`src/rtl/coin_acceptor.sv`:
```
// coin_acceptor
//   Front end for the vending FSM. Synchronises and debounces the raw quarter
//   and dollar sensor lines, turns each debounced rising edge into one coin
//   event, queues accepted coins and replays them as spaced, mutually
//   exclusive single-cycle pulses. Coins that cannot be taken are returned
//   through a one-cycle Reject pulse.
//
// Ports
//   Clock          rising-edge system clock
//   Reset          asynchronous, active-low reset
//   Quarter_Sense  raw quarter sensor (asynchronous, bouncy)
//   Dollar_Sense   raw dollar sensor (asynchronous, bouncy)
//   Enable         1 = accept coins, 0 = reject every new coin
//   Quarter_In     one-cycle pulse per accepted quarter
//   Dollar_In      one-cycle pulse per accepted dollar
//   Reject         one-cycle pulse opening the coin return gate
//   Pending        number of coins waiting in the queue
module coin_acceptor #(
  parameter int unsigned DEBOUNCE_CYCLES = 4,
  parameter int unsigned GAP_CYCLES      = 2,
  parameter int unsigned QUEUE_DEPTH     = 2
) (
  input  logic                               Clock,
  input  logic                               Reset,
  input  logic                               Quarter_Sense,
  input  logic                               Dollar_Sense,
  input  logic                               Enable,
  output logic                               Quarter_In,
  output logic                               Dollar_In,
  output logic                               Reject,
  output logic [$clog2(QUEUE_DEPTH+1)-1:0]   Pending
);

  localparam int unsigned PW = $clog2(QUEUE_DEPTH + 1);
  localparam int unsigned DW = $clog2(DEBOUNCE_CYCLES + 1);
  localparam int unsigned GW = (GAP_CYCLES > 1) ? $clog2(GAP_CYCLES) : 1;
  localparam logic [DW-1:0] DEB_LAST = DW'(DEBOUNCE_CYCLES - 1);
  localparam logic [GW-1:0] GAP_LAST = GW'((GAP_CYCLES > 0) ? GAP_CYCLES - 1 : 0);
  localparam logic [PW:0]   DEPTH_W  = (PW + 1)'(QUEUE_DEPTH);

  typedef enum logic [1:0] {IDLE, EMIT, GAP} state_t;

  // Line index 0 = quarter, 1 = dollar.
  logic [1:0]    sense;
  logic [1:0]    sync1, sync2, filt, filt_d, rise;
  logic [DW-1:0] deb_cnt [2];

  logic                   q_ev, d_ev, q_acc, d_acc, pop, reject_n;
  logic [PW:0]            free;
  logic [QUEUE_DEPTH-1:0] fifo, fifo_n;   // bit 0 is the head; 1 = dollar
  logic [PW-1:0]          count, count_n;
  state_t                 state, state_n;
  logic [GW-1:0]          gap_cnt, gap_cnt_n;

  assign sense = {Dollar_Sense, Quarter_Sense};

  // Synchroniser and debounce filter for both lines.
  always_ff @(posedge Clock or negedge Reset) begin
    if (!Reset) begin
      sync1  <= '0;
      sync2  <= '0;
      filt   <= '0;
      filt_d <= '0;
      for (int unsigned i = 0; i < 2; i++) deb_cnt[i] <= '0;
    end else begin
      sync1  <= sense;
      sync2  <= sync1;
      filt_d <= filt;
      for (int unsigned i = 0; i < 2; i++) begin
        if (sync2[i] == filt[i]) begin
          deb_cnt[i] <= '0;
        end else if (deb_cnt[i] == DEB_LAST) begin
          deb_cnt[i] <= '0;
          filt[i]    <= sync2[i];
        end else begin
          deb_cnt[i] <= deb_cnt[i] + 1'b1;
        end
      end
    end
  end

  // filt_d resets to 0, so a line already high at reset release still
  // produces one event once its filtered level rises.
  assign rise = filt & ~filt_d;
  assign q_ev = rise[0];
  assign d_ev = rise[1];

  // Output sequencer: next state and pop decision.
  always_comb begin
    state_n   = state;
    gap_cnt_n = gap_cnt;
    pop       = 1'b0;
    unique case (state)
      IDLE: begin
        if (count != '0) begin
          pop     = 1'b1;
          state_n = EMIT;
        end
      end
      EMIT: begin
        gap_cnt_n = '0;
        state_n   = (GAP_CYCLES == 0) ? IDLE : GAP;
      end
      GAP: begin
        // The IDLE check is folded into the last gap cycle so the idle time
        // between two pulses is exactly GAP_CYCLES.
        if (gap_cnt == GAP_LAST) begin
          if (count != '0) begin
            pop     = 1'b1;
            state_n = EMIT;
          end else begin
            state_n = IDLE;
          end
        end else begin
          gap_cnt_n = gap_cnt + 1'b1;
        end
      end
      default: state_n = IDLE;
    endcase
  end

  // Acceptance and queue update. A pop on the same edge frees a slot;
  // the dollar claims the first free slot, the quarter the next.
  always_comb begin
    free     = DEPTH_W - {1'b0, count} + {{PW{1'b0}}, pop};
    d_acc    = Enable && d_ev && (free != '0);
    q_acc    = Enable && q_ev && (free > {{PW{1'b0}}, d_acc});
    reject_n = (d_ev && !d_acc) || (q_ev && !q_acc);

    fifo_n  = fifo;
    count_n = count;
    if (pop) begin
      fifo_n  = fifo >> 1;
      count_n = count - 1'b1;
    end
    if (d_acc) begin
      for (int unsigned i = 0; i < QUEUE_DEPTH; i++)
        if (PW'(i) == count_n) fifo_n[i] = 1'b1;
      count_n = count_n + 1'b1;
    end
    if (q_acc) begin
      for (int unsigned i = 0; i < QUEUE_DEPTH; i++)
        if (PW'(i) == count_n) fifo_n[i] = 1'b0;
      count_n = count_n + 1'b1;
    end
  end

  always_ff @(posedge Clock or negedge Reset) begin
    if (!Reset) begin
      state      <= IDLE;
      gap_cnt    <= '0;
      fifo       <= '0;
      count      <= '0;
      Quarter_In <= 1'b0;
      Dollar_In  <= 1'b0;
      Reject     <= 1'b0;
    end else begin
      state      <= state_n;
      gap_cnt    <= gap_cnt_n;
      fifo       <= fifo_n;
      count      <= count_n;
      Quarter_In <= pop & ~fifo[0];
      Dollar_In  <= pop & fifo[0];
      Reject     <= reject_n;
    end
  end

  assign Pending = count;

endmodule
```
`config.mk`:
```
export PLATFORM = asap7
export DESIGN_NAME = coin_acceptor
export DESIGN_NICKNAME = d
export VERILOG_FILES = /design/src/rtl/coin_acceptor.sv
export SDC_FILE = /design/constraint.sdc
export NUM_CORES = 1
export LEC_CHECK = 0
export BUFFER_PORTS_ARGS = -buffer_cell BUFx3_ASAP7_75t_R
export CAP_MARGIN = 20
export CORE_UTILIZATION = 58
export CORNER = WC
export DETAILED_ROUTE_END_ITERATION = 12
export PLACE_DENSITY = 0.79
export SKIP_LAST_GASP = 1
export SYNTH_ARGS = -nofsm -noshare
export SYNTH_HDL_FRONTEND = slang
export SYNTH_SLANG_ARGS = --single-unit
```
`constraint.sdc`:
```
# times in ps, capacitances in fF
create_clock -name Clock -period 447 [get_ports Clock]
set_clock_uncertainty 10 [all_clocks]
set_input_delay 22.35 -clock Clock [delete_from_list [all_inputs] [get_ports Clock]]
set_output_delay 22.35 -clock Clock [all_outputs]
set_load 1 [all_outputs]
```
==> impl_metrics.py, run 1 <==
metrics = {
    "status": {
        "outcome": "completed",
    },
    "die": {
        "standard_cell_row_count": 20,
        "floorplan.initialDensity_pct": 59.6,
        "io_pins": 10,
        "die_x_um": 7.50,
        "floorplan.die.height_um": 7.50,
        "design.core.area_sq_um": 29.5,
        "die_area_sq_um": 56.3,
    },
    "route": {
        "drc": 0,
        "dr_total_vias": 1090,
        "routed.top_layer": "M5",
        "route.antenna.remaining_nets": 0,
        "route.detailed.wl_per_inst_um": 1.29,
        "m3WireLength_um": 138,
        "drt-vias-per-instance": 5.51,
        "m4_wirelength_um": 15,
        "detail_route.wirelength.m2_um": 93,
        "detailed_routing_iterations_pass_1": 3,
        "wirelength_um": 255,
        "drt_first_iter_violations": 34,
    },
    "yosys": {
        "synth_warnings": 1,
        "synth_async_sr_flop_share_pct": 100,
        "synth.cells.most_frequent": "DFFASRHQNx1 (24), INVx1 (17), AND3x1 (8)",
        "ranking_of_synthesized_cells_by_area": "DFFASRHQNx1 (52%), XOR2x2 (4.6%), INVx1 (4.2%), AND3x1 (4.0%), AND2x2 (3.0%)",
        "yosysSeqAreaShare_pct": 51.8,
        "post-synth-top-area-cell": "DFFASRHQNx1",
        "dominantRegCellSynth": "DFFASRHQNx1",
        "syn-instance-count": 114,
        "mappedNetlistArea_sq_um": 17.6,
        "synth.lib_cells_used.distinct": 29,
        "syn-mean-instance-area_sq_um": 0.154,
        "postSynthRegisterBits": 24,
        "count_leader_synth": "DFFASRHQNx1",
        "post-synth-top-area-fraction_pct": 51.8,
    },
    "setup_path": {
        "path_cells": "INVx4, AND3x1, BUFx2, OAI22x1, AO32x1, AOI211x1",
        "slowest_library_cell_on_the_worst_path": "DFFASRHQNx1",
        "crit-reg2reg-capture": "fifo[0]$_DFF_PN0_",
        "worst-path-buf-inv": 2,
        "worstPathRequired_ps": 481,
        "ff2ff_setup_slack_ps": 37,
        "worst-path-max-fanout": 9,
        "crit_arrival_ps": 444,
        "timing.rr.start": "filt[1]$_DFFE_PN0P_",
        "reg2regPathDepth": 6,
        "cpLargestDelayFamily": "flip-flops",
        "worst_setup_path_end_kind": "flop",
        "critPathLaunchType": "flop",
        "setup.worst_path.class": "reg2reg",
        "max_stage_delay_ps": 133,
    },
    "clock_network": {
        "cts_buffers": 3,
        "tritoncts_num_sinks": 24,
        "post-cts-setup-buffer-count": 0,
        "clock-root-buffer": "BUFx2",
        "cts_tree": "done",
        "clock_latency_ps": 75,
        "clk_pin_slew_ps": 66,
        "max-clock-path-buffers": 2,
        "h-tree-depth": 1,
        "post_cts_resize_count": 0,
    },
    "sta": {
        "finalHoldViolCount": 0,
        "relSlewSlack_pct": 51.1,
        "timing.fmax_ghz": 2.44,
        "timing.setup.tns_ps": 0,
        "worst_slew_pin_slew_ps": 157,
        "finalSetupViolations": 0,
        "fin_crit_ps": 410,
        "min_period_over_period_pct": 91.7,
        "finalMaxSlewViolations": 0,
        "grt_setup_unrepaired": "no",
    },
    "grt": {
        "grt_pass1_vias": 1041,
        "grtUsageTotal_pct": 5.88,
        "wire_length_of_the_first_global_routing_pass_um": 440,
        "maximum_number_of_pins_on_one_net_before_global_route_repair": 25,
        "grt_remaining_overflow": 0,
    },
    "layout": {
        "finish.net_count": 164,
        "layout.core_utilization_pct": 71.9,
        "num-fill-cells": 142,
        "syn_to_final_growth_pct": 20.6,
        "insertedDiodeCount": 0,
        "drive_above_1_share_pct": 34.2,
        "design_area_sq_um": 21.2,
        "fin_cells": 198,
    },
    "placed_design": {
        "postPlaceCellArea_sq_um": 19.9,
        "place_congestion": 0.492,
        "buffer_ports.inserted": 9,
        "placed_cells": 180,
        "dp.final_hpwl_um": 188,
    },
    "worst_hold_path": {
        "worstHoldPathType": "in2async",
    },
    "run": {
        "max_cap_violations": 0,
    },
    "power_and_ir_drop": {
        "total_leakage_power_nw": 187,
        "areal_power_density_over_the_cells_mw_per_mm2": 9580,
        "vdd_ir_drop_max_mv": 5.59,
    },
}
## registers in the layout (all words and copies together), names as in the netlist
register and count:
sync2 2, deb_cnt 6, sync1 2, filt 2, filt_d 2, fifo 2, state 2, Reject 1
gap_cnt 1, Pending 2, Dollar_In 1, Quarter_In 1
## repair_timing
action / 4_1_cts / 5_1_grt
hold endpoints to repair: 27 / 2
endpoints found under the setup margin: 0 / 0
hold buffers: 12 / 2
## layer usage
layer / track usage, % / vias up
M1: - / 434
M4: 1.67 / 10
M5: 2.15 / 0
M3: 12.7 / 43
M6: 0 / 0
M7: 0 / -
M2: 12.2 / 603
## per-stage QoR
stage	hold slack [ps]	total power [mW]	worst slack, ps
final	15.2	0.203	37.1
after global routing	13.3	0.211	22.9
after CTS	1.05	0.203	33.3
after detailed placement	17.1	0.180	46.7
after global placement	17.0	0.177	50.3
after floorplan	-15.9	0.168	58.5
## layout by cell type, fill, tap and decap left out, types with 2 or more instances in the layout
| cell | synthesis | layout |
|---|---|---|
| INVx3 | 1 | 2 |
| AO32x1 | 2 | 2 |
| BUFx3 | 0 | 9 |
| AO21x1 | 5 | 5 |
| AOI22x1 | 2 | 2 |
| AOI21x1 | 4 | 4 |
| OA21x2 | 2 | 2 |
| DFFASRHQNx1 | 24 | 24 |
| BUFx2 | 5 | 19 |
| NAND2x1 | 5 | 5 |
| AND2x2 | 6 | 6 |
| AND3x1 | 8 | 8 |
| OA211x2 | 4 | 4 |
| OAI21x1 | 2 | 2 |
| TIEHIx1 | 1 | 24 |
| XOR2x2 | 5 | 5 |
| INVx1 | 17 | 17 |
| NOR2x1 | 2 | 2 |
| MAJx2 | 2 | 2 |
| OR3x1 | 5 | 5 |
## worst max-delay path by stage
stage | from | endpoint | depth (start not counted)
after floorplan | filt[1]$_DFFE_PN0P_ | Pending[1]$_DFF_PN0_ | 7
after global placement | filt[1]$_DFFE_PN0P_ | fifo[0]$_DFF_PN0_ | 6
after detailed placement | filt[1]$_DFFE_PN0P_ | fifo[0]$_DFF_PN0_ | 6
after CTS | filt[1]$_DFFE_PN0P_ | fifo[0]$_DFF_PN0_ | 6
after global routing | filt[1]$_DFFE_PN0P_ | fifo[0]$_DFF_PN0_ | 6
final | filt[1]$_DFFE_PN0P_ | fifo[0]$_DFF_PN0_ | 6
## worst register-to-register path, stage by stage (launching register included)
cell and delay (ps):
DFFASRHQNx1 133, INVx4 23, AND3x1 52, BUFx2 59
OAI22x1 24, AO32x1 55, AOI211x1 23
## final cells by class
cell class / instances / area (sq um) / area share, %
timing repair buffer: 25 / 1.95 / 9.23
inverter: 19 / 0.904 / 4.27
sequential: 24 / 9.10 / 43.0
clock buffer: 3 / 0.219 / 1.03
tap: 40 / 1.17 / 5.51
clock inverter: 1 / 0.0729 / 0.344
multi-input combinational: 62 / 6.71 / 31.7
tie: 24 / 1.05 / 4.96
## power by group
part           total [mW]  switching [mW]  leakage [nW]  internal (mW)
logic              0.0974          0.0463           129         0.0510
clock network      0.0216          0.0153          3.89        0.00627
registers          0.0839          0.0164          54.3         0.0674
## kinds of logic (layout without fill, tap and decap cells)
logic type / count (synthesis) / count (layout) / share of synthesized area, %
AO/OA/AOI/OAI: 24 / 24 / 15.9
XOR/XNOR: 5 / 5 / 4.57
adder cells (fa/ha/maj): 2 / 2 / 1.50
buffers and inverters: 27 / 48 / 9.72
flip-flops: 24 / 24 / 51.8
other: 1 / 24 / 0.249
AND/OR/NAND/NOR: 31 / 31 / 16.2
Note: power is estimated with default switching activity, not from simulation.
==> run 2: changes to the inputs <==
==> constraint.sdc (replaced) <==
# times in ps, capacitances in fF
create_clock -name Clock -period 447 [get_ports Clock]
set_clock_uncertainty 10 [all_clocks]
set_input_delay 44.7 -clock Clock [delete_from_list [all_inputs] [get_ports Clock]]
set_output_delay 44.7 -clock Clock [all_outputs]
set_load 1 [all_outputs]
==> impl_metrics.py, run 2 (same netlist as run 1, synthesis figures left out) <==
metrics = {
    "layout": {
        "largest_reg_flops": 6,
        "drive_above_1_share_pct": 32.5,
        "insertedDiodeCount": 0,
        "layout.core_utilization_pct": 70.9,
        "layout.cells.most_common_list": "DFFASRHQNx1 (24), TIEHIx1 (24), INVx1 (17), BUFx2 (15), BUFx3 (9)",
        "fin_cells": 194,
        "area_of_the_multi_input_gates_sq_um": 6.71,
        "registers.top_by_ff_count": "deb_cnt",
        "area.sequential_sq_um": 9.10,
        "finish.net_count": 160,
        "syn_to_final_growth_pct": 18.9,
        "num-fill-cells": 145,
    },
    "route": {
        "detailed_routing_iterations_pass_1": 3,
        "dr_total_vias": 1073,
        "drt-vias-per-instance": 5.53,
        "route.detailed.wl_per_inst_um": 1.31,
        "wirelength_um": 255,
        "drc": 0,
        "route.antenna.remaining_nets": 0,
        "drt_first_iter_violations": 34,
    },
    "grt": {
        "globalRoute.busiestLayer": "M3",
        "m3_use_gr_pct": 12.5,
        "global_route_m4_utilization_pct": 1.67,
        "globalRoutem2Util_pct": 12.1,
        "grt_pass1_vias": 1033,
        "grt_remaining_overflow": 0,
        "wire_length_of_the_first_global_routing_pass_um": 438,
        "grtUsageTotal_pct": 5.87,
        "maximum_number_of_pins_on_one_net_before_global_route_repair": 25,
    },
    "die": {
        "standard_cell_row_count": 20,
        "design.core.area_sq_um": 29.5,
        "floorplan.die.height_um": 7.50,
        "floorplan.initialDensity_pct": 59.6,
        "io_pins": 10,
        "die_area_sq_um": 56.3,
        "die_x_um": 7.50,
    },
    "sta": {
        "timing.setup.tns_ps": 0,
        "worst_slew_pin_slew_ps": 159,
        "finalSetupViolations": 0,
        "timing.fmax_ghz": 2.44,
        "finalMaxSlewViolations": 0,
        "grt_setup_unrepaired": "no",
        "min_period_over_period_pct": 91.8,
        "setup_ws_ps": 36.5,
        "relSlewSlack_pct": 50.2,
        "fin_crit_ps": 411,
        "finalHoldViolCount": 0,
    },
    "worst_hold_path": {
        "worstHoldPathType": "in2reg",
    },
    "clock_network": {
        "cts.hold.buffers_added": 10,
        "h-tree-depth": 1,
        "tritoncts_num_sinks": 24,
        "post-cts-setup-buffer-count": 0,
        "clock_latency_ps": 75,
        "cts_tree": "done",
        "clk_pin_slew_ps": 64,
        "post_cts_resize_count": 0,
        "max-clock-path-buffers": 2,
        "cts_buffers": 3,
        "clock-root-buffer": "BUFx2",
    },
    "power_and_ir_drop": {
        "vdd_ir_drop_max_mv": 5.31,
        "areal_power_density_over_the_cells_mw_per_mm2": 9650,
        "total_leakage_power_nw": 182,
    },
    "status": {
        "outcome": "completed",
    },
    "placed_design": {
        "placed_cells": 180,
        "buffer_ports.inserted": 9,
        "dp.final_hpwl_um": 188,
        "place_congestion": 0.492,
        "placement.setup.worst_slack_ps": 46.7,
    },
    "setup_path": {
        "max_stage_delay_ps": 133,
        "ff2ff_setup_slack_ps": 36,
        "cpLargestDelayFamily": "flip-flops",
        "worst_setup_path_end_kind": "flop",
        "critPathLaunchType": "flop",
        "path_cells": "INVx4, AND3x1, BUFx2, OAI22x1, AO32x1, AOI211x1",
        "crit_arrival_ps": 445,
        "worst-path-max-fanout": 9,
        "worst-path-buf-inv": 2,
        "worstPathRequired_ps": 481,
        "slowest_library_cell_on_the_worst_path": "DFFASRHQNx1",
        "setup.worst_path.class": "reg2reg",
    },
    "run": {
        "max_cap_violations": 0,
    },
}
[run 2: changes by cell type in the layout (fill, tap and decap cells not counted), sizes merged]
cell / before / now
BUF: 28 / 24
[run 2: power breakdown]
| group | switching, mW | internal [mW] |
|---|---|---|
| sequential | 0.0163 | 0.0674 |
| clock | 0.0155 | 0.00627 |
| combinational | 0.0459 | 0.0500 |
| total | 0.0776 | 0.124 |
[run 2: worst paths after layout]
path                                     start              endpoint  cells past startpoint
max in group asynchronous                Reset    sync1[1]$_DFF_PN0_                      3
hold reg to reg             sync1[0]$_DFF_PN0_    sync2[0]$_DFF_PN0_                      1
setup reg to reg           filt[1]$_DFFE_PN0P_     fifo[0]$_DFF_PN0_                      6
hold / removal                          Enable      Reject$_DFF_PN0_                      4
setup / recovery           filt[1]$_DFFE_PN0P_     fifo[0]$_DFF_PN0_                      6
min in group asynchronous                Reset  deb_cnt[4]$_DFF_PN0_                      3
[run 2: final cells by class]
class / instances / share of cell area, %
clock buffers: 3 / 1.05
multi-input cells: 62 / 32.1
inverters: 19 / 4.33
repair buffers: 21 / 7.96
tie cells: 24 / 5.03
well taps: 40 / 5.59
clock inverters: 1 / 0.349
flip-flops and latches: 24 / 43.6
[run 2: worst min-delay path: stages]
cell and delay, ps:
BUFx2 20, BUFx3 25, BUFx2 26, AOI22x1 14
[run 2: metrics by stage]
stage                     total power [mW]  instance area (sq um)  hold WS [ps]
after floorplan                      0.168                   18.6          6.45
after global placement               0.177                   19.9          39.3
after detailed placement             0.180                   19.9          39.5
after CTS                            0.202                   20.9          10.8
after global routing                 0.209                   20.9          9.12
final                                0.201                   20.9          11.9
[run 2: routing by layer]
metal | wire length [um] | part of all wire [%]
M5 | 8 | 3.1
M4 | 16 | 6.3
M2 | 90 | 35
M7 | 0 | 0
M6 | 0 | 0
M3 | 139 | 55
